This run uses the IHP SG13G2 PDK with a modified .lib file. The gates' delay, capacitance and power values were changed, so the results differ from those of the original IHP SG13G2. The other PDK files (.lef, .gds, wire RC) are unchanged.

File: config.mk
export PLATFORM = ihp-sg13g2
export DESIGN_NAME = pulse_to_level
export DESIGN_NICKNAME = d
export VERILOG_FILES = /design/src/rtl/p2l_pkg.sv /design/src/rtl/p2l_down_counter.sv /design/src/rtl/pulse_to_level.sv
export SDC_FILE = /design/constraint.sdc
export NUM_CORES = 1
export LEC_CHECK = 0
export ABC_AREA = 0
export BUFFER_PORTS_ARGS = -buffer_cell sg13g2_buf_2
export CORE_AREA = 24 24 87 90
export DETAILED_ROUTE_END_ITERATION = 16
export DIE_AREA = 0 0 111 114
export LIB_FILES = /design/modified/sg13g2_stdcell_typ_1p20V_25C.lib
export MAX_ROUTING_LAYER = Metal4
export PLACE_DENSITY = 0.61
export SKIP_CTS_REPAIR_TIMING = 1
export SYNTH_ARGS = -nofsm -noshare
export SYNTH_HDL_FRONTEND = slang
export SYNTH_HIERARCHICAL = 1
export SYNTH_SLANG_ARGS = --single-unit
File: constraint.sdc
create_clock -name i_clk -period 0.9 [get_ports i_clk]
set_input_delay 0.09 -clock i_clk [delete_from_list [all_inputs] [get_ports i_clk]]
set_output_delay 0.09 -clock i_clk [all_outputs]
set_load 0.005 [all_outputs]
File: src/rtl/p2l_pkg.sv
// Shared constants for the pulse_to_level block: FSM state encoding and the
// output mode selected when a strobe is accepted from IDLE.
package p2l_pkg;

    localparam logic [1:0] IDLE = 2'd0;
    localparam logic [1:0] HOLD = 2'd1;
    localparam logic [1:0] GAP  = 2'd2;

    localparam logic MODE_STRETCH = 1'b0;
    localparam logic MODE_TOGGLE  = 1'b1;

endpackage

File: src/rtl/p2l_down_counter.sv
// Loadable down-counter shared by the HOLD and GAP phases. It only counts
// down from a loaded value and parks at zero, so it can never wrap.
module p2l_down_counter #(
    parameter int CNT_W = 8
) (
    input  logic             clk,
    input  logic             rst,
    input  logic             load,
    input  logic [CNT_W-1:0] load_val,
    input  logic             en,
    output logic [CNT_W-1:0] count,
    output logic             zero
);

    // Load has priority over decrement; decrement stops at zero.
    always_ff @(posedge clk or posedge rst) begin
        if (rst) begin
            count <= '0;
        end else if (load) begin
            count <= load_val;
        end else if (en && (count != '0)) begin
            count <= count - 1'b1;
        end
    end

    assign zero = (count == '0);

endmodule

File: src/rtl/pulse_to_level.sv
// Turns single-cycle event strobes back into levels: either a stretched high
// window of programmable length or a toggle per accepted strobe, with an
// enforced low gap after each window and a flag for strobes that are refused.
module pulse_to_level
    import p2l_pkg::*;
#(
    parameter int CNT_W      = 8,
    parameter int GAP_CYCLES = 2,
    parameter int RETRIGGER  = 1
) (
    input  logic             i_clk,
    input  logic             i_rst,
    input  logic             i_pulse,
    input  logic             i_mode,
    input  logic [CNT_W-1:0] i_hold_len,
    output logic             o_level,
    output logic             o_busy,
    output logic             o_dropped
);

    localparam bit HAS_GAP = (GAP_CYCLES > 0);
    localparam bit RETRIG  = (RETRIGGER != 0);
    localparam int GAP_M1  = HAS_GAP ? GAP_CYCLES - 1 : 0;
    // Gap reload is zero-extended or truncated to the counter width.
    localparam logic [CNT_W-1:0] GAP_LOAD = CNT_W'(GAP_M1);

    logic [1:0]       state;
    logic [1:0]       state_nx;
    logic             mode;
    logic             mode_nx;
    logic             level_nx;
    logic             dropped_nx;
    logic             cnt_load;
    logic             cnt_en;
    logic [CNT_W-1:0] cnt_val;
    logic [CNT_W-1:0] cnt;
    logic             cnt_zero;
    logic [CNT_W-1:0] hold_load;

    // A hold length of 0 behaves as 1, so the reload value is N-1 = 0.
    assign hold_load = (i_hold_len == '0) ? '0 : i_hold_len - 1'b1;

    p2l_down_counter #(
        .CNT_W (CNT_W)
    ) u_cnt (
        .clk      (i_clk),
        .rst      (i_rst),
        .load     (cnt_load),
        .load_val (cnt_val),
        .en       (cnt_en),
        .count    (cnt),
        .zero     (cnt_zero)
    );

    // Next-state, next-output and counter control decode.
    always_comb begin
        state_nx   = state;
        mode_nx    = mode;
        level_nx   = o_level;
        dropped_nx = 1'b0;
        cnt_load   = 1'b0;
        cnt_en     = 1'b0;
        cnt_val    = hold_load;
        case (state)
            IDLE: begin
                if (i_pulse) begin
                    mode_nx = i_mode;
                    if (i_mode == MODE_STRETCH) begin
                        level_nx = 1'b1;
                        cnt_load = 1'b1;
                        cnt_val  = hold_load;
                        state_nx = HOLD;
                    end else begin
                        level_nx = ~o_level;
                        if (HAS_GAP) begin
                            cnt_load = 1'b1;
                            cnt_val  = GAP_LOAD;
                            state_nx = GAP;
                        end
                    end
                end
            end
            HOLD: begin
                level_nx = 1'b1;
                if (i_pulse && RETRIG) begin
                    // Reload even on the final cycle so the window never glitches low.
                    cnt_load = 1'b1;
                    cnt_val  = hold_load;
                end else begin
                    if (i_pulse) begin
                        dropped_nx = 1'b1;
                    end
                    if (cnt_zero) begin
                        level_nx = 1'b0;
                        if (HAS_GAP) begin
                            cnt_load = 1'b1;
                            cnt_val  = GAP_LOAD;
                            state_nx = GAP;
                        end else begin
                            state_nx = IDLE;
                        end
                    end else begin
                        cnt_en = 1'b1;
                    end
                end
            end
            GAP: begin
                // After a stretch the level is always low during the gap.
                if (mode == MODE_STRETCH) begin
                    level_nx = 1'b0;
                end
                if (i_pulse) begin
                    dropped_nx = 1'b1;
                end
                if (cnt_zero) begin
                    state_nx = IDLE;
                end else begin
                    cnt_en = 1'b1;
                end
            end
            default: begin
                state_nx = IDLE;
                level_nx = 1'b0;
            end
        endcase
    end

    // State, latched mode and registered outputs.
    always_ff @(posedge i_clk or posedge i_rst) begin
        if (i_rst) begin
            state     <= IDLE;
            mode      <= MODE_STRETCH;
            o_level   <= 1'b0;
            o_busy    <= 1'b0;
            o_dropped <= 1'b0;
        end else begin
            state     <= state_nx;
            mode      <= mode_nx;
            o_level   <= level_nx;
            o_busy    <= (state_nx != IDLE);
            o_dropped <= dropped_nx;
        end
    end

endmodule

File: ihp-sg13g2_excerpts/config.mk
# From ihp-sg13g2/config.mk (excerpt)
# The design's config.mk overrides what is set with ?=.
export DONT_USE_CELLS += \
sg13g2_lgcp_1 \
sg13g2_sighold \
sg13g2_slgcp_1 \
sg13g2_dfrbp_2
export IO_PLACER_V ?= Metal2
export IO_PLACER_H ?= Metal3
export MIN_ROUTING_LAYER    ?= Metal2
export MAX_ROUTING_LAYER    ?= Metal5
File: ihp-sg13g2_excerpts/tech.lef
# From ihp-sg13g2/lef/sg13g2_tech.lef (excerpt)
LAYER Metal2
  TYPE ROUTING ;
  DIRECTION VERTICAL ;
  PITCH 0.48 ;
  WIDTH 0.20 ;
END Metal2
LAYER Metal3
  TYPE ROUTING ;
  DIRECTION HORIZONTAL ;
  PITCH 0.42 ;
  WIDTH 0.20 ;
END Metal3
LAYER Metal4
  TYPE ROUTING ;
  DIRECTION VERTICAL ;
  PITCH 0.48 ;
  WIDTH 0.20 ;
END Metal4
LAYER Metal5
  TYPE ROUTING ;
  DIRECTION HORIZONTAL ;
  PITCH 0.42 ;
  WIDTH 0.20 ;
END Metal5
# From ihp-sg13g2/lef/sg13g2_stdcell.lef (excerpt)
SITE CoreSite
  CLASS CORE ;
  SIZE 0.48 BY 3.78 ;
END CoreSite
File: ihp-sg13g2_excerpts/setRC.tcl
# From ihp-sg13g2/setRC.tcl (excerpt)
# kohm/um and pF/um, for estimates until the routed wires are extracted.
set_layer_rc -layer Metal2 -resistance 2.53519E-03 -capacitance 1.69121E-04
set_layer_rc -layer Metal3 -resistance 1.54329E-03 -capacitance 1.82832E-04
set_layer_rc -layer Metal4 -resistance 6.31424E-04 -capacitance 1.66454E-04
set_layer_rc -layer Metal5 -resistance 6.84051E-04 -capacitance 8.57431E-05
set_wire_rc -signal -resistance 2.07259E-03 -capacitance 1.73072E-04
set_wire_rc -clock -resistance 2.48603E-03 -capacitance 1.44812E-04
File: ihp-sg13g2_excerpts/modified/cells.lib
/* modified .lib: these are not the original PDK's values */
/* An excerpt, not the whole library; the values are the modified ones that the flow read. Cells:
   for some kinds of gate, the type with the most instances after synthesis of run 1. It also covers
   part of the worst setup path after layout of run 1. Delay tables are given for some arcs of that
   path, cut to the rows and columns near its slews and loads. Where several tables fit an arc's
   edges, the slowest sets its delay; tables that set no delay on this path are left out. The other
   tables are samples, cut to their first index points. Other cells, attributes and tables are
   omitted. */
/* /design/modified/sg13g2_stdcell_typ_1p20V_25C.lib (modified) */
library (sg13g2_stdcell_typ_1p20V_25C) {
  delay_model : table_lookup;
  capacitive_load_unit (1,pf);
  leakage_power_unit : "1pW";
  time_unit : "1ns";
  voltage_unit : "1V";
  input_threshold_pct_fall : 50;
  input_threshold_pct_rise : 50;
  nom_voltage : 1.2;
  output_threshold_pct_fall : 50;
  output_threshold_pct_rise : 50;
  slew_lower_threshold_pct_fall : 20;
  slew_lower_threshold_pct_rise : 20;
  slew_upper_threshold_pct_fall : 80;
  slew_upper_threshold_pct_rise : 80;
  power_lut_template (POWER_7x7ds1) {
    variable_1 : input_transition_time;
    variable_2 : total_output_net_capacitance;
  }
  lu_table_template (TIMING_DELAY_7x7ds1) {
    variable_1 : input_net_transition;
    variable_2 : total_output_net_capacitance;
  }
  power_lut_template (passive_POWER_7x1ds1) {
    variable_1 : input_transition_time;
  }
  cell (sg13g2_a21oi_1) {
    area : 9.072;
    cell_leakage_power : 101.885;
    pin (Y) {
      direction : "output";
      function : "!((A1*A2)+B1)";
      timing () {
        related_pin : "A2";
        timing_sense : negative_unate;
        timing_type : combinational;
        cell_fall (TIMING_DELAY_7x7ds1) {
          index_1 ("0.0186, 0.0966, 0.174");
          index_2 ("0.001, 0.0234");
          values ( \
            "0.0244868, 0.0774161", \
            "0.0406141, 0.0983265", \
            "0.0512153, 0.116437" \
          );
        }
      }
      internal_power () {
        related_pin : "B1";
        rise_power (POWER_7x7ds1) {
          index_1 ("0.0186, 0.0966, 0.174");
          index_2 ("0.001, 0.0234");
          values ( \
            "0.00363789, 0.00436372", \
            "0.00354146, 0.00396002", \
            "0.00379127, 0.00383584" \
          );
        }
      }
    }
    pin (A1) {
      direction : "input";
      capacitance : 0.00241114;
    }
    pin (A2) {
      direction : "input";
      capacitance : 0.00243959;
    }
    pin (B1) {
      direction : "input";
      capacitance : 0.00230263;
    }
  }
  cell (sg13g2_and2_2) {
    area : 10.8864;
    cell_leakage_power : 92.5408;
    pin (X) {
      direction : "output";
      function : "(A*B)";
      timing () {
        related_pin : "A";
        timing_sense : positive_unate;
        timing_type : combinational;
        cell_rise (TIMING_DELAY_7x7ds1) {
          index_1 ("0.0186, 0.0966");
          index_2 ("0.001, 0.0468, 0.078");
          values ( \
            "0.0615605, 0.11993, 0.152937", \
            "0.0888315, 0.147833, 0.180839" \
          );
        }
      }
    }
    pin (A) {
      direction : "input";
      capacitance : 0.00248787;
    }
    pin (B) {
      direction : "input";
      capacitance : 0.00250216;
    }
  }
  cell (sg13g2_buf_4) {
    area : 14.5152;
    cell_leakage_power : 151.809;
    pin (X) {
      direction : "output";
      function : "A";
      timing () {
        related_pin : "A";
        timing_sense : positive_unate;
        timing_type : combinational;
        cell_rise (TIMING_DELAY_7x7ds1) {
          index_1 ("0.0186, 0.0966, 0.174");
          index_2 ("0.001, 0.0936, 0.156");
          values ( \
            "0.0396831, 0.0820243, 0.106677", \
            "0.0630347, 0.106038, 0.130562", \
            "0.0795586, 0.123947, 0.148376" \
          );
        }
      }
    }
    pin (A) {
      direction : "input";
      capacitance : 0.00385024;
    }
  }
  cell (sg13g2_dfrbpq_1) {
    area : 48.9888;
    cell_leakage_power : 229.732;
    pin (Q) {
      direction : "output";
      function : "IQ";
      timing () {
        related_pin : "CLK";
        timing_sense : non_unate;
        timing_type : rising_edge;
        cell_fall (TIMING_DELAY_7x7ds1) {
          index_1 ("0.0186, 0.0966");
          index_2 ("0.001, 0.0234, 0.039");
          values ( \
            "0.0863996, 0.117106, 0.136489", \
            "0.107461, 0.138238, 0.157698" \
          );
        }
      }
    }
    pin (CLK) {
      direction : "input";
      capacitance : 0.00207726;
      internal_power () {
        rise_power (passive_POWER_7x1ds1) {
          index_1 ("0.0186, 0.0966, 0.174");
          values ( \
            "0.0138085, 0.0133256, 0.0133586" \
          );
        }
      }
    }
    pin (D) {
      direction : "input";
      capacitance : 0.00106471;
    }
    pin (RESET_B) {
      direction : "input";
      capacitance : 0.00381499;
    }
    ff (IQ,IQN) {
      clear : "RESET_B'";
      clocked_on : "CLK";
      next_state : "D";
    }
  }
  cell (sg13g2_inv_1) {
    area : 5.4432;
    cell_leakage_power : 52.2927;
    pin (Y) {
      direction : "output";
      function : "!(A)";
      timing () {
        related_pin : "A";
        timing_sense : negative_unate;
        timing_type : combinational;
        cell_rise (TIMING_DELAY_7x7ds1) {
          index_1 ("0.0186, 0.0966, 0.174");
          index_2 ("0.001, 0.0234");
          values ( \
            "0.0108993, 0.0449954", \
            "0.0211117, 0.0675109", \
            "0.0262134, 0.0853459" \
          );
        }
      }
    }
    pin (A) {
      direction : "input";
      capacitance : 0.00295347;
    }
  }
  cell (sg13g2_mux2_1) {
    area : 18.144;
    cell_leakage_power : 123.169;
    pin (X) {
      direction : "output";
      function : "(!S*A0)+(S*A1)";
      timing () {
        related_pin : "S";
        timing_sense : negative_unate;
        timing_type : combinational;
        when : "(A0 * !A1)";
        cell_fall (TIMING_DELAY_7x7ds1) {
          index_1 ("0.0966, 0.174, 0.3294");
          index_2 ("0.001, 0.0234");
          values ( \
            "0.170272, 0.235617", \
            "0.191333, 0.256561", \
            "0.221544, 0.286865" \
          );
        }
      }
    }
    pin (A0) {
      direction : "input";
      capacitance : 0.002002;
    }
    pin (A1) {
      direction : "input";
      capacitance : 0.00207692;
    }
    pin (S) {
      direction : "input";
      capacitance : 0.00363622;
    }
  }
  cell (sg13g2_nand2_1) {
    area : 7.2576;
    pin (Y) {
      direction : "output";
      function : "!(A*B)";
      timing () {
        related_pin : "A";
        timing_sense : negative_unate;
        timing_type : combinational;
        cell_fall (TIMING_DELAY_7x7ds1) {
          index_1 ("0.0966, 0.174");
          index_2 ("0.001, 0.0234");
          values ( \
            "0.0328173, 0.102671", \
            "0.0407791, 0.124743" \
          );
        }
      }
    }
    pin (A) {
      direction : "input";
      capacitance : 0.00199129;
    }
    pin (B) {
      direction : "input";
      capacitance : 0.0020549;
    }
  }
  cell (sg13g2_nand3b_1) {
    area : 12.7008;
    cell_leakage_power : 127.798;
    pin (Y) {
      direction : "output";
      function : "!(!A_N*B*C)";
    }
    pin (A_N) {
      direction : "input";
      capacitance : 0.00153357;
    }
    pin (B) {
      direction : "input";
      capacitance : 0.00205143;
    }
    pin (C) {
      direction : "input";
      capacitance : 0.00206299;
    }
  }
  cell (sg13g2_nor3_1) {
    area : 9.072;
    cell_leakage_power : 45.6404;
    pin (Y) {
      direction : "output";
      function : "!(A+B+C)";
      internal_power () {
        related_pin : "C";
        rise_power (POWER_7x7ds1) {
          index_1 ("0.0186, 0.0966");
          index_2 ("0.001, 0.0234");
          values ( \
            "0.00457357, 0.00507666", \
            "0.00436572, 0.00474635" \
          );
        }
      }
    }
    pin (A) {
      direction : "input";
      capacitance : 0.00225823;
    }
    pin (B) {
      direction : "input";
      capacitance : 0.00226669;
    }
    pin (C) {
      direction : "input";
      capacitance : 0.00217407;
    }
  }
  cell (sg13g2_nor4_2) {
    area : 21.7728;
    pin (Y) {
      direction : "output";
      function : "!(A+B+C+D)";
      timing () {
        related_pin : "A";
        timing_sense : negative_unate;
        timing_type : combinational;
        cell_rise (TIMING_DELAY_7x7ds1) {
          index_1 ("0.0186, 0.0966, 0.174");
          index_2 ("0.001, 0.0468");
          values ( \
            "0.0656104, 0.227807", \
            "0.0806294, 0.243151", \
            "0.0904553, 0.254676" \
          );
        }
      }
    }
    pin (A) {
      direction : "input";
      capacitance : 0.00431916;
    }
    pin (B) {
      direction : "input";
      capacitance : 0.00428787;
    }
    pin (C) {
      direction : "input";
      capacitance : 0.00425404;
    }
    pin (D) {
      direction : "input";
      capacitance : 0.00415048;
    }
  }
  cell (sg13g2_o21ai_1) {
    area : 9.072;
    cell_leakage_power : 111.443;
    pin (Y) {
      direction : "output";
      function : "!((A1+A2)*B1)";
      timing () {
        related_pin : "A1";
        timing_sense : negative_unate;
        timing_type : combinational;
        cell_rise (TIMING_DELAY_7x7ds1) {
          index_1 ("0.0186, 0.0966, 0.174");
          index_2 ("0.001, 0.0234");
          values ( \
            "0.0461206, 0.154303", \
            "0.0657903, 0.176662", \
            "0.07858, 0.195798" \
          );
        }
      }
    }
    pin (A1) {
      direction : "input";
      capacitance : 0.00289953;
    }
    pin (A2) {
      direction : "input";
      capacitance : 0.00287292;
    }
    pin (B1) {
      direction : "input";
      capacitance : 0.00276028;
    }
  }
  cell (sg13g2_or4_1) {
    area : 14.5152;
    cell_leakage_power : 70.7421;
    pin (X) {
      direction : "output";
      function : "(A+B+C+D)";
      timing () {
        related_pin : "A";
        timing_sense : positive_unate;
        timing_type : combinational;
        cell_rise (TIMING_DELAY_7x7ds1) {
          index_1 ("0.0186, 0.0966");
          index_2 ("0.001, 0.0234, 0.039");
          values ( \
            "0.068901, 0.139935, 0.185004", \
            "0.112843, 0.18372, 0.228804" \
          );
        }
      }
    }
    pin (A) {
      direction : "input";
      capacitance : 0.00245846;
    }
    pin (B) {
      direction : "input";
      capacitance : 0.00237229;
    }
    pin (C) {
      direction : "input";
      capacitance : 0.00234117;
    }
    pin (D) {
      direction : "input";
      capacitance : 0.00226318;
    }
  }
  cell (sg13g2_xor2_1) {
    area : 14.5152;
    cell_leakage_power : 101.649;
    pin (X) {
      direction : "output";
      function : "(A^B)";
      timing () {
        related_pin : "A";
        timing_sense : non_unate;
        timing_type : combinational;
        cell_rise (TIMING_DELAY_7x7ds1) {
          index_1 ("0.0186, 0.0966");
          index_2 ("0.001, 0.0234, 0.039");
          values ( \
            "0.0458064, 0.14872, 0.219206", \
            "0.0681249, 0.174538, 0.245253" \
          );
        }
      }
    }
    pin (A) {
      direction : "input";
      capacitance : 0.0053431;
    }
    pin (B) {
      direction : "input";
      capacitance : 0.00477612;
    }
  }
}
The following results are with the modified .lib, not the original.
### The excerpt's cells in the synthesized netlist of run 1

Instances and area:

| cell type | count | total area (um2) |
|---|---|---|
| dfrbpq_1 | 14 | 685.8 |
| inv_1 | 14 | 76.2 |
| a21oi_1 | 11 | 99.8 |
| nor3_1 | 10 | 90.7 |
| o21ai_1 | 8 | 72.6 |
| nand3b_1 | 6 | 76.2 |
| nand2_1 | 6 | 43.5 |
| or4_1 | 4 | 58.1 |
| nor4_2 | 2 | 43.5 |
| mux2_1 | 2 | 36.3 |
| xor2_1 | 2 | 29.0 |
| buf_4 | 1 | 14.5 |
| and2_2 | 1 | 10.9 |
| types not in the excerpt (13) | 36 | 344.5 |
| all cells | 117 | 1,681.7 |

### Cell delays on the worst setup path of the routed design of run 1

With extracted wires. A load is pins plus wire; the timer also models wire resistance, so a delay can differ from the table's value at that load.

| start of the path | value |
|---|---|
| path kind | register to register |
| launch clock arrival | 0.0907 ns |

Arc by arc:

| cell type | timing arc | edge in and out | input wire delay (ns) | slew at the input (ns) | fanout | load (pF) | arc delay (ns) |
|---|---|---|---|---|---|---|---|
| dfrbpq_1 | CLK->Q | rise->fall | 0.0000 | 0.0380 | 6 | 0.0193 | 0.1166 |
| nor4_2 | A->Y | fall->rise | 0.0001 | 0.0374 | 4 | 0.0130 | 0.1118 |
| nand2_1 | A->Y | rise->fall | 0.0001 | 0.0971 | 5 | 0.0161 | 0.0798 |
| nor2_1 | B->Y | fall->rise | 0.0002 | 0.0689 | 5 | 0.0167 | 0.0877 |
| a21oi_1 | A2->Y | rise->fall | 0.0001 | 0.0919 | 1 | 0.0025 | 0.0436 |
| nor2_1 | B->Y | fall->rise | 0.0000 | 0.0241 | 7 | 0.0238 | 0.1018 |
| mux2_1 | S->X | rise->fall | 0.0002 | 0.1223 | 1 | 0.0013 | 0.1782 |

| at the end point | value |
|---|---|
| arrival | 0.8109 ns |
| data required time | 0.9282 ns |
| path slack | 0.1173 ns |

The following results are with the modified .lib, not the original.
==> results.txt, run 1 <==
----------------------------------------------------
[Status]
  Outcome ... finished, final reports clean

[STA]
  Number of pins exceeding their max-slew limit in the final report ... 0
  Number of max-fanout violations in the final report ... 0
  Relative slew margins ... 95.0%
  Clock Skews ... 0.00145 ns
  Accumulated negative setup slack ... 0 ns
  Period utilisation layout ... 87.0%
  Highest attainable clock frequency ... 1.28 GHz
  Hold violation total from the final report ... 0
  Setup Viol. Count Final ... 0
  Slack of the critical path ... 0.117 ns
  Post-layout min period ... 0.783 ns
  Tightest hold margin ... 0.112 ns
  RSZ-0062 raised after global routing ... false
  Least-Margin Pin Slew ... 0.124 ns

[Floorplan]
  CORE AREA ... 3800 um^2
  Cell row count ... 16
  Die outline height ... 114 um
  Starting density of the core ... 44.2%
  Count of inserted tapcells ... 0
  Ports placed on the boundary ... 15
  Total Die Area ... 12700 um^2
  Horizontal extent of the die ... 111 um

[Placed design]
  Final weighted congestion in routability-driven placement ... 0.622
  IO buf count ... 14
  Dpl ws ... 0.0979 ns
  DPL Wire Length ... 2260 um
  Post-Place Cell Area ... 1820 um^2
  Total placed cells including tap cells ... 134

[Routing]
  # DRC ... 0
  Vias per Instance ... 6.17
  Violation count after the first detailed-route iteration ... 48
  Number of detailed-routing iterations run before antenna repair ... 4
  Antenna-violating nets left ... 0
  Total wirelength of the detailed-routed design ... 2880 um
  DR vias ... 845
  WL/cell ... 21.0 um

[Layout]
  Fraction of layout instances using a drive strength above 1 ... 17.5%
  Post-Layout Inst Area ... 1860 um^2
  Area of the multi-input gates ... 904 um^2
  End-of-flow core utilization ... 48.8%
  Post-layout net count ... 151
  Count of fill cells added during filler insertion ... 241
  Number of diodes ... 0
  FF/Latch Area ... 686 um^2
  Count of placed standard cells in the final layout, fillers left out ... 137
  Area Growth Syn to Fin ... 10.4%

[Global route]
  GRT Total Usage ... 4.69%
  Vias in the first global route ... 883
  First-pass GRT wire length ... 4780 um
  Largest net degree at the start of global routing ... 9
  Remaining global-route overflow ... 0
  Initial antenna violation count ... 0

[Yosys]
  Post-Synthesis Cell Area ... 1680 um^2
  Yosys Warn Count ... 4
  Register area share after synthesis ... 40.8%
  Number of different library cells in the post-synthesis netlist ... 26
  Count of mapped cells out of synthesis ... 117
  Synthesized area divided by synthesized cell count ... 14.4 um^2
  Synth Net Count ... 129
  Flop and latch count out of synthesis ... 14

[Worst setup path]
  Capture point of the worst reg-to-reg path ... u_cnt/count[7]
  Critical path type ... flip-flop to flip-flop
  Setup crit end kind ... flip-flop
  Critical path buffer and inverter count ... 0
  CP most frequent cell ... sg13g2_nor2_1
  Critical register-to-register path startpoint ... u_cnt/count[1]
  Worst stage delay on the critical path ... 0.18 ns
  R2r worst-path depth ... 6
  Worst-path maximum fanout ... 7
  Worst Setup Start Kind ... flip-flop
  Endpoint arrival time on the critical path ... 0.81 ns
  Slack of the worst reg-to-reg path ... 0.12 ns
  Series of cell instances along the critical path ... nor4_2, nand2_1, nor2_1, a21oi_1, nor2_1, mux2_1
  Slowest library cell on the worst path ... sg13g2_mux2_1
  Required time of the critical path ... 0.93 ns
  Largest delay contributor family on the critical path ... simple AND/OR/NAND/NOR gates

[Power]
  Pwr Density ... 874 nW/um^2
  Highest ir drop seen on vdd ... 6.46 mV
  Leak ... 104 nW
  Total power consumption of the routed design ... 1.62 mW

[Clock network]
  Buffer cell driving the clock tree root ... sg13g2_buf_2
  Num Clock Sinks ... 14
  H-tree Lvls ... 1
  Clock Latency Late Sink ... 0.09 ns
  Max Root-Sink Buffers ... 2
  Clock buffers created by TritonCTS ... 3
  Clock transition at the register clock pins on the worst setup and hold paths after CTS ... 0.04 ns
  Clock tree from TritonCTS ... done

[Flow run]
  Number of violations of the max-capacitance limit ... 0

[Worst hold path]
  Startpoint of the lowest-slack hold path ... i_pulse
  Cells on Worst Hold Path ... 3
  Hold worst-path end ... state[0]
  Min-delay worst type ... input port to flip-flop

----------------------------------------------------
-- worst max-delay path by stage --
| stage | startpoint | endpoint | slack, ns | cells after the start |
|---|---|---|---|---|
| 3_5_place_dp | u_cnt/count[1] | u_cnt/count[7] | 0.1 | 7 |
| 4_1_cts | u_cnt/count[1] | u_cnt/count[7] | 0.1 | 7 |
| 2_1_floorplan | u_cnt/count[1] | u_cnt/count[7] | 0.22 | 7 |
| 6_report | u_cnt/count[1] | u_cnt/count[7] | 0.12 | 6 |
| 3_3_place_gp | u_cnt/count[1] | u_cnt/count[7] | 0.13 | 7 |
| 5_1_grt | u_cnt/count[1] | u_cnt/count[7] | 0.02 | 6 |
-- cells in the mapped netlist --
master | n | share of area, %
sg13g2_dfrbpq_1 | 14 | 41
sg13g2_inv_1 | 14 | 4.5
sg13g2_a21oi_1 | 11 | 5.9
sg13g2_nor3_1 | 10 | 5.4
sg13g2_nor2_1 | 8 | 3.5
sg13g2_o21ai_1 | 8 | 4.3
sg13g2_a22oi_1 | 7 | 4.5
sg13g2_nand2_1 | 6 | 2.6
sg13g2_nand2b_1 | 6 | 3.2
sg13g2_nand3b_1 | 6 | 4.5
sg13g2_or4_1 | 4 | 3.5
sg13g2_nand3_1 | 3 | 1.6
sg13g2_or2_1 | 3 | 1.6
sg13g2_mux2_1 | 2 | 2.2
sg13g2_nor2b_1 | 2 | 1.1
sg13g2_nor4_2 | 2 | 2.6
sg13g2_xor2_1 | 2 | 1.7
sg13g2_a21o_1 | 1 | 0.76
sg13g2_a21oi_2 | 1 | 0.86
sg13g2_and2_2 | 1 | 0.65
sg13g2_buf_1 | 1 | 0.43
sg13g2_buf_4 | 1 | 0.86
sg13g2_nand4_1 | 1 | 0.65
sg13g2_nor2b_2 | 1 | 0.76
sg13g2_or2_2 | 1 | 0.65
sg13g2_xnor2_1 | 1 | 0.86
-- worst min-delay path: stages --
cell and delay (ns):
sg13g2_buf_2 0.05, sg13g2_a22oi_1 0.03, sg13g2_nor2_1 0.01
-- routing by layer --
metal	GRT usage, %	up-vias	routed length, um
Metal3	6.25	0	1490
Metal1	-	463	-
Metal2	7.25	382	1390
Metal5	-	-	0
Metal4	0	0	0
-- power breakdown --
group	internal, mW	total (mW)	switching, mW
clock network	0.109	0.216	0.107
logic	0.140	0.225	0.0842
registers	1.15	1.18	0.0345
total	1.40	1.62	0.226
-- sequential cells by signal, summed over array words and instances, names as in the netlist --
| name | cells |
|---|---|
| mode | 1 |
| o_busy | 1 |
| o_dropped | 1 |
| o_level | 1 |
| state | 2 |
| u_cnt/count | 8 |
-- final cells by class --
| class | count | area share [%] |
|---|---|---|
| repair buffers | 19 | 8.80 |
| clock buffers | 3 | 1.47 |
| flip-flops and latches | 14 | 37.0 |
| multi-input cells | 87 | 48.7 |
| inverters | 14 | 4.11 |
-- cells by family (layout without fill, tap and decap cells) --
kind of cell / Yosys count / in the layout / share of synthesized area [%]
buffers and inverters: 16 / 36 / 5.83
AND/OR/NAND/NOR: 54 / 54 / 32.3
multiplexers: 2 / 2 / 2.16
flip-flops: 14 / 14 / 40.8
AO/OA/AOI/OAI: 28 / 28 / 16.4
XOR/XNOR: 3 / 3 / 2.59
-- cell usage in the layout (no fill, tap or decap), types with 3 or more instances in the layout --
cell             Yosys  final
sg13g2_a21oi_1      11     10
sg13g2_buf_1         1      5
sg13g2_nor3_1       10     10
sg13g2_o21ai_1       8      8
sg13g2_or2_1         3      3
sg13g2_nand3b_1      6      6
sg13g2_nand3_1       3      3
sg13g2_nor2_1        8      8
sg13g2_nand2b_1      6      6
sg13g2_buf_2         0     17
sg13g2_inv_1        14     14
sg13g2_a22oi_1       7      7
sg13g2_dfrbpq_1     14     14
sg13g2_or4_1         4      4
sg13g2_nand2_1       6      6
Note: power is estimated with default switching activity, not from simulation.
==> inputs of run 2 (changes only) <==
--- a/config.mk
+++ b/config.mk
@@ -7,12 +7,14 @@
 export LEC_CHECK = 0
 export ABC_AREA = 0
 export BUFFER_PORTS_ARGS = -buffer_cell sg13g2_buf_2
-export CORE_AREA = 24 24 87 90
+export CELL_PAD_IN_SITES_DETAIL_PLACEMENT = 0
+export CELL_PAD_IN_SITES_GLOBAL_PLACEMENT = 2
+export CORE_MARGIN = 24
+export CORE_UTILIZATION = 36
 export DETAILED_ROUTE_END_ITERATION = 16
-export DIE_AREA = 0 0 111 114
 export LIB_FILES = /design/modified/sg13g2_stdcell_typ_1p20V_25C.lib
 export MAX_ROUTING_LAYER = Metal4
-export PLACE_DENSITY = 0.61
+export PLACE_DENSITY = 0.78
 export SKIP_CTS_REPAIR_TIMING = 1
 export SYNTH_ARGS = -nofsm -noshare
 export SYNTH_HDL_FRONTEND = slang
The following results are with the modified .lib, not the original.
==> run 2 against run 1 <==
Highest routed layer is now Metal4. Worst setup slack improved by 0.0051 ns. Clock power barely moved. Utilization down 6.2 points. Critical path depth rose by 1. Die area increased by 7.0%. Critical path type unchanged. Largest power group unchanged. Design area increased by 0.59%. Total power grew 0.53%. Clock skew up 0.0021 ns. Non-clock buffer count grew 1. Register-to-register slack is essentially flat. First-iteration DRC count shrank 6.3%. Final cell count up 0.73%.
==> results.txt, run 2 (synthesis gave the netlist of run 1 again) <==
----------------------------------------------------
[Layout]
  Top library cells by usage in the layout, fill and taps aside ... sg13g2_buf_2 (17), sg13g2_inv_1 (14), sg13g2_dfrbpq_1 (14), sg13g2_a21oi_1 (10), sg13g2_nor3_1 (10)
  FF/Latch Area ... 686 um^2 (unchanged)
  Largest registers ranked by flip-flop count ... u_cnt/count: 8 flops, state: 2 flops
  End-of-flow core utilization ... 42.6% (-6.2 points)
  Reg with most FFs ... u_cnt/count
  Leading cell type in the layout, fill and taps excluded ... sg13g2_buf_2
  Post-layout net count ... 152 (+0.66%)
  Number of diodes ... 0 (unchanged)
  Area of the multi-input gates ... 907 um^2 (+0.40%)
  Largest register FFs ... 8 (unchanged)
  Fraction of layout instances using a drive strength above 1 ... 18.1% (+0.60 points)
  Area Growth Syn to Fin ... 11.0%
  Count of fill cells added during filler insertion ... 284 (+18%)

[Worst setup path]
  Worst-path maximum fanout ... 8 (+1)
  Setup crit end kind ... flip-flop
  R2r worst-path depth ... 7 (+1)
  Endpoint arrival time on the critical path ... 0.80 ns (about the same)
  Slack of the worst reg-to-reg path ... 0.12 ns (about the same)
  Worst Setup Start Kind ... flip-flop
  Required time of the critical path ... 0.93 ns (about the same)
  Critical path type ... flip-flop to flip-flop

[Power]
  Total power consumption of the routed design ... 1.63 mW (+0.53%)
  Highest ir drop seen on vdd ... 4.57 mV (-29%)
  Pwr Density ... 874 nW/um^2 (about the same)
  Leak ... 134 nW (+28%)

[Routing]
  # DRC ... 0 (unchanged)
  Routed length on Metal3 ... 1580 um (+5.8%)
  Number of detailed-routing iterations run before antenna repair ... 4 (unchanged)
  Routed length on Metal4 ... 33 um (+33 um)
  Metal2 wire length ... 1390 um (about the same)
  DR vias ... 867 (+2.6%)
  Violation count after the first detailed-route iteration ... 45 (-6.3%)
  Antenna-violating nets left ... 0 (unchanged)
  Total wirelength of the detailed-routed design ... 3000 um (+4.1%)
  Vias per Instance ... 6.28 (+1.9%)
  WL/cell ... 21.7 um (+3.4%)

[Clock network]
  Clock tree from TritonCTS ... done
  Clock buffers created by TritonCTS ... 3 (unchanged)
  Num Clock Sinks ... 14 (unchanged)
  H-tree Lvls ... 1 (unchanged)
  Max Root-Sink Buffers ... 2 (unchanged)
  Clock transition at the register clock pins on the worst setup and hold paths after CTS ... 0.04 ns (about the same)
  Buffer cell driving the clock tree root ... sg13g2_buf_2
  Clock Latency Late Sink ... 0.09 ns (about the same)

[Placed design]
  Final weighted congestion in routability-driven placement ... 0.610 (-2.0%)
  IO buf count ... 14 (unchanged)
  DPL Wire Length ... 2420 um (+7.0%)

[Global route]
  Largest net degree at the start of global routing ... 9 (unchanged)
  Remaining global-route overflow ... 0 (unchanged)
  Initial antenna violation count ... 0 (unchanged)
  First-pass GRT wire length ... 4940 um (+3.3%)
  Vias in the first global route ... 921 (+4.3%)
  GRT Total Usage ... 4.41% (-0.28 points)

[Floorplan]
  CORE AREA ... 4380 um^2 (+15%)
  Cell row count ... 17 (+1)
  Count of inserted tapcells ... 0 (unchanged)
  Horizontal extent of the die ... 116 um (+4.8%)
  Ports placed on the boundary ... 15 (unchanged)
  Total Die Area ... 13500 um^2 (+7.0%)
  Die outline height ... 116 um (+2.1%)
  Starting density of the core ... 38.4% (-5.8 points)

[STA]
  RSZ-0062 raised after global routing ... false
  Setup Viol. Count Final ... 0 (unchanged)
  Post-layout min period ... 0.778 ns (-0.00508 ns)
  Relative slew margins ... 95.2% (+0.20 points)
  Hold violation total from the final report ... 0 (unchanged)
  Highest attainable clock frequency ... 1.29 GHz (+0.65%)
  Number of pins exceeding their max-slew limit in the final report ... 0 (unchanged)
  Number of max-fanout violations in the final report ... 0 (unchanged)
  Least-Margin Pin Slew ... 0.119 ns (-0.00508 ns)
  Clock Skews ... 0.00354 ns (+0.00209 ns)
  Accumulated negative setup slack ... 0 ns (unchanged)
  Period utilisation layout ... 86.4% (-0.56 points)

[Worst hold path]
  Cells on Worst Hold Path ... 3 (unchanged)
  Min-delay worst type ... input port to flip-flop

[Flow run]
  Number of violations of the max-capacitance limit ... 0 (unchanged)

[Status]
  Outcome ... finished, final reports clean

----------------------------------------------------
run 2: path summary, 6_finish.rpt:
path | start | end
max | u_cnt/count[1] | u_cnt/count[7]
min | i_pulse | state[0]
max reg2reg | u_cnt/count[1] | u_cnt/count[7]
min reg2reg | u_cnt/count[7] | u_cnt/count[6]
max in group asynchronous | i_rst | u_cnt/count[7]
min in group asynchronous | i_rst | o_dropped
run 2: power by group:
group          internal (mW)  total, mW  switching [mW]
sequential              1.15       1.18          0.0361
combinational          0.142      0.229          0.0865
clock                  0.109      0.219           0.110
total                   1.40       1.63           0.233
run 2: critical path, stage by stage (launching register included):
cell and delay [ns]:
sg13g2_dfrbpq_1 0.12, sg13g2_nor4_2 0.12, sg13g2_nand2_1 0.08, sg13g2_nor2_1 0.08
sg13g2_nand3b_1 0.09, sg13g2_a21oi_2 0.09, sg13g2_nor3_1 0.03, sg13g2_mux2_1 0.10
run 2: stage by stage:
stage               hold WS, ns  cell area [um^2]  instances  setup slack, ns
floorplan                 0.145              1680        117            0.216
global placement          0.154              1830        135            0.129
detailed placement        0.161              1830        135           0.0842
CTS                       0.106              1860        138           0.0787
global route              0.115              1870        138           0.0237
finish                    0.112              1870        138            0.122
run 2: area by class of cell:
class / count / share of cell area (%)
Inverter: 14 / 4.08
Clock buffer: 3 / 1.46
Sequential cell: 14 / 36.7
Multi-Input combinational cell: 87 / 48.6
Timing Repair Buffer: 20 / 9.14
run 2: layer usage:
metal / global-route usage, % / vias to the layer above / share of wire, %
Metal1: - / 461 / -
Metal5: - / - / 0
Metal4: 0 / 0 / 1.1
Metal3: 5.85 / 10 / 53
Metal2: 6.94 / 396 / 46
==> inputs of run 3 (changes only) <==
--- a/config.mk
+++ b/config.mk
@@ -7,14 +7,13 @@
 export LEC_CHECK = 0
 export ABC_AREA = 0
 export BUFFER_PORTS_ARGS = -buffer_cell sg13g2_buf_2
-export CELL_PAD_IN_SITES_DETAIL_PLACEMENT = 0
-export CELL_PAD_IN_SITES_GLOBAL_PLACEMENT = 2
-export CORE_MARGIN = 24
-export CORE_UTILIZATION = 36
+export CORE_AREA = 24 24 87 90
 export DETAILED_ROUTE_END_ITERATION = 16
+export DIE_AREA = 0 0 111 114
 export LIB_FILES = /design/modified/sg13g2_stdcell_typ_1p20V_25C.lib
 export MAX_ROUTING_LAYER = Metal4
-export PLACE_DENSITY = 0.78
+export PLACE_DENSITY = 0.61
+export SETUP_SLACK_MARGIN = 0.4
 export SKIP_CTS_REPAIR_TIMING = 1
 export SYNTH_ARGS = -nofsm -noshare
 export SYNTH_HDL_FRONTEND = slang
==> constraint.sdc (replaced) <==
create_clock -name i_clk -period 0.8 [get_ports i_clk]
set_input_delay 0.08 -clock i_clk [delete_from_list [all_inputs] [get_ports i_clk]]
set_output_delay 0.08 -clock i_clk [all_outputs]
set_load 0.005 [all_outputs]
The following results are with the modified .lib, not the original.
==> run 3 against run 2 <==
Worst setup slack better by 0.0034 ns. Wire length increased by 9.0%. Critical path depth increased by 2. Clock skew up 0.0033 ns. Count of clock-buffer cells in the layout is 1 higher. Global-route usage up 0.33 points. Clock power increased by 26%. First-iteration DRC count increased by 22%. Largest cell class unchanged. Largest power group unchanged. Highest routed layer unchanged.
==> results.txt, run 3 (synthesis gave the netlist of run 1 again) <==
----------------------------------------------------
[Status]
  Outcome ... finished, final reports clean

[Floorplan]
  Starting density of the core ... 44.2% (+5.8 points)
  CORE AREA ... 3800 um^2 (-13%)
  Horizontal extent of the die ... 111 um (-4.6%)
  Die outline height ... 114 um (-2.0%)
  Cell row count ... 16 (-1)
  Total Die Area ... 12700 um^2 (-6.5%)
  Ports placed on the boundary ... 15 (unchanged)
  Count of inserted tapcells ... 0 (unchanged)

[Worst setup path]
  R2r worst-path depth ... 9 (+2)
  Worst-path maximum fanout ... 7 (-1)
  Series of cell instances along the critical path ... nor4_2, nand2_2, nor2_2, nand3b_1, a21oi_2, buf_1, a21oi_1, inv_1, a22oi_1
  Capture point of the worst reg-to-reg path ... u_cnt/count[6]
  Largest delay contributor family on the critical path ... simple AND/OR/NAND/NOR gates
  Worst Setup Start Kind ... flip-flop
  Setup crit end kind ... flip-flop
  Critical path type ... flip-flop to flip-flop
  Critical register-to-register path startpoint ... u_cnt/count[2]
  Slack of the worst reg-to-reg path ... 0.13 ns (about the same)
  Slowest library cell on the worst path ... sg13g2_dfrbpq_2
  Endpoint arrival time on the critical path ... 0.71 ns (-0.09 ns)
  Critical path buffer and inverter count ... 2 (+2)
  Required time of the critical path ... 0.83 ns (-0.10 ns)
  Worst stage delay on the critical path ... 0.11 ns (about the same)

[Layout]
  Largest registers ranked by flip-flop count ... u_cnt/count: 8 flops, state: 2 flops
  Number of diodes ... 0 (unchanged)
  Leading cell type in the layout, fill and taps excluded ... sg13g2_buf_1
  End-of-flow core utilization ... 55.6% (+13 points)
  Top library cells by usage in the layout, fill and taps aside ... sg13g2_buf_1 (19), sg13g2_buf_2 (18), sg13g2_inv_1 (14), sg13g2_dfrbpq_1 (11), sg13g2_o21ai_1 (8)
  Largest register FFs ... 8 (unchanged)
  Post-layout net count ... 169 (+11%)
  Count of placed standard cells in the final layout, fillers left out ... 156 (+13%)
  Count of fill cells added during filler insertion ... 239 (-16%)
  Area Growth Syn to Fin ... 25.8%
  Reg with most FFs ... u_cnt/count
  Fraction of layout instances using a drive strength above 1 ... 27.6% (+9.4 points)

[STA]
  Number of max-fanout violations in the final report ... 0 (unchanged)
  Hold violation total from the final report ... 0 (unchanged)
  Period utilisation layout ... 84.3% (-2.1 points)
  Accumulated negative setup slack ... 0 ns (unchanged)
  Setup Viol. Count Final ... 0 (unchanged)
  Number of pins exceeding their max-slew limit in the final report ... 0 (unchanged)
  RSZ-0062 raised after global routing ... true
  Highest attainable clock frequency ... 1.48 GHz (+15%)
  Least-Margin Pin Slew ... 0.131 ns (+0.0119 ns)
  Clock Skews ... 0.00682 ns (+0.00328 ns)
  Post-layout min period ... 0.674 ns (-0.103 ns)
  Relative slew margins ... 94.8% (-0.47 points)

[Routing]
  Antenna-violating nets left ... 0 (unchanged)
  Total wirelength of the detailed-routed design ... 3270 um (+9.0%)
  Vias per Instance ... 6.12 (-2.7%)
  Metal2 wire length ... 1560 um (+12%)
  Routed length on Metal3 ... 1580 um (about the same)
  DR vias ... 954 (+10%)
  Number of detailed-routing iterations run before antenna repair ... 4 (unchanged)
  WL/cell ... 20.9 um (-3.6%)
  # DRC ... 0 (unchanged)
  Routed length on Metal4 ... 131 um (+300%)
  Violation count after the first detailed-route iteration ... 55 (+22%)

[Power]
  Highest ir drop seen on vdd ... 4.17 mV (-8.8%)
  Pwr Density ... 917 nW/um^2 (+4.9%)
  Leak ... 89.5 nW (-33%)

[Clock network]
  Clock buffers created by TritonCTS ... 3 (unchanged)
  Num Clock Sinks ... 14 (unchanged)
  Clock Latency Late Sink ... 0.10 ns (about the same)
  H-tree Lvls ... 1 (unchanged)
  Clock tree from TritonCTS ... done
  Clock transition at the register clock pins on the worst setup and hold paths after CTS ... 0.04 ns (about the same)
  Max Root-Sink Buffers ... 2 (unchanged)
  Buffer cell driving the clock tree root ... sg13g2_buf_2

[Global route]
  First-pass GRT wire length ... 4800 um (-2.9%)
  Initial antenna violation count ... 0 (unchanged)
  Vias in the first global route ... 893 (-3.0%)
  Largest net degree at the start of global routing ... 9 (unchanged)
  Remaining global-route overflow ... 0 (unchanged)
  GRT Total Usage ... 4.74% (+0.33 points)

[Placed design]
  DPL Wire Length ... 2280 um (-5.8%)
  Final weighted congestion in routability-driven placement ... 0.621 (+1.8%)
  IO buf count ... 14 (unchanged)
  Total placed cells including tap cells ... 134 (-0.74%)

[Worst hold path]
  Startpoint of the lowest-slack hold path ... i_pulse
  Hold worst-path end ... state[0]
  Min-delay worst type ... input port to flip-flop
  Cells on Worst Hold Path ... 3 (unchanged)

[Flow run]
  Number of violations of the max-capacitance limit ... 0 (unchanged)

----------------------------------------------------
-- run 3: cell types whose count changed in the layout (fill, tap and decap cells not counted), sizes merged --
cell  previous run  this run
buf             23        41
-- run 3: layout make-up --
type                       count  area [um^2]  share of cell area, %
clock buffer                   4         34.5                   1.63
inverter                      14         76.2                   3.60
multi-input combinational     87          962                   45.5
timing repair buffer          37          352                   16.6
sequential                    14          691                   32.7
-- run 3: per-stage QoR --
stage               hold WS [ns]  worst slack, ns  instance area, um^2  total power, mW
finish                     0.113            0.126                 2120             1.94
global route               0.116           0.0811                 2120             2.01
CTS                        0.104           0.0716                 1890             1.87
detailed placement         0.163           0.0734                 1860             1.60
global placement           0.154           0.0855                 1860             1.60
floorplan                  0.135            0.151                 1710             1.52
-- run 3: routing by layer --
metal   vias to the layer above  global-route usage [%]  part of all wire [%]
Metal1                      501                       -                     -
Metal2                      431                    7.37                    48
Metal3                       22                    6.31                    48
Metal4                        0                       0                   4.0
Metal5                        -                       -                     0
-- run 3: worst register-to-register path, delay by kind of cell (launching register included) --
kind            cells  stage delay, ns
simple gates        4            0.28
compound gates      3            0.14
flops               1            0.11
buf+inv             2            0.08
-- run 3: how the worst max path moves through the flow --
stage / slack (ns) / from / cells after the start / endpoint
floorplan: 0.15 / i_hold_len[0] / 6 / u_cnt/count[5]
finish: 0.13 / u_cnt/count[2] / 9 / u_cnt/count[6]
CTS: 0.07 / u_cnt/count[2] / 7 / u_cnt/count[7]
global placement: 0.09 / i_hold_len[0] / 8 / u_cnt/count[3]
detailed placement: 0.07 / i_hold_len[0] / 6 / u_cnt/count[5]
global route: 0.08 / u_cnt/count[2] / 9 / u_cnt/count[6]
-- run 3: report_power, final --
part | internal [mW] | switching [mW]
Clock | 0.145 | 0.131
Sequential | 1.29 | 0.0438
Combinational | 0.215 | 0.110
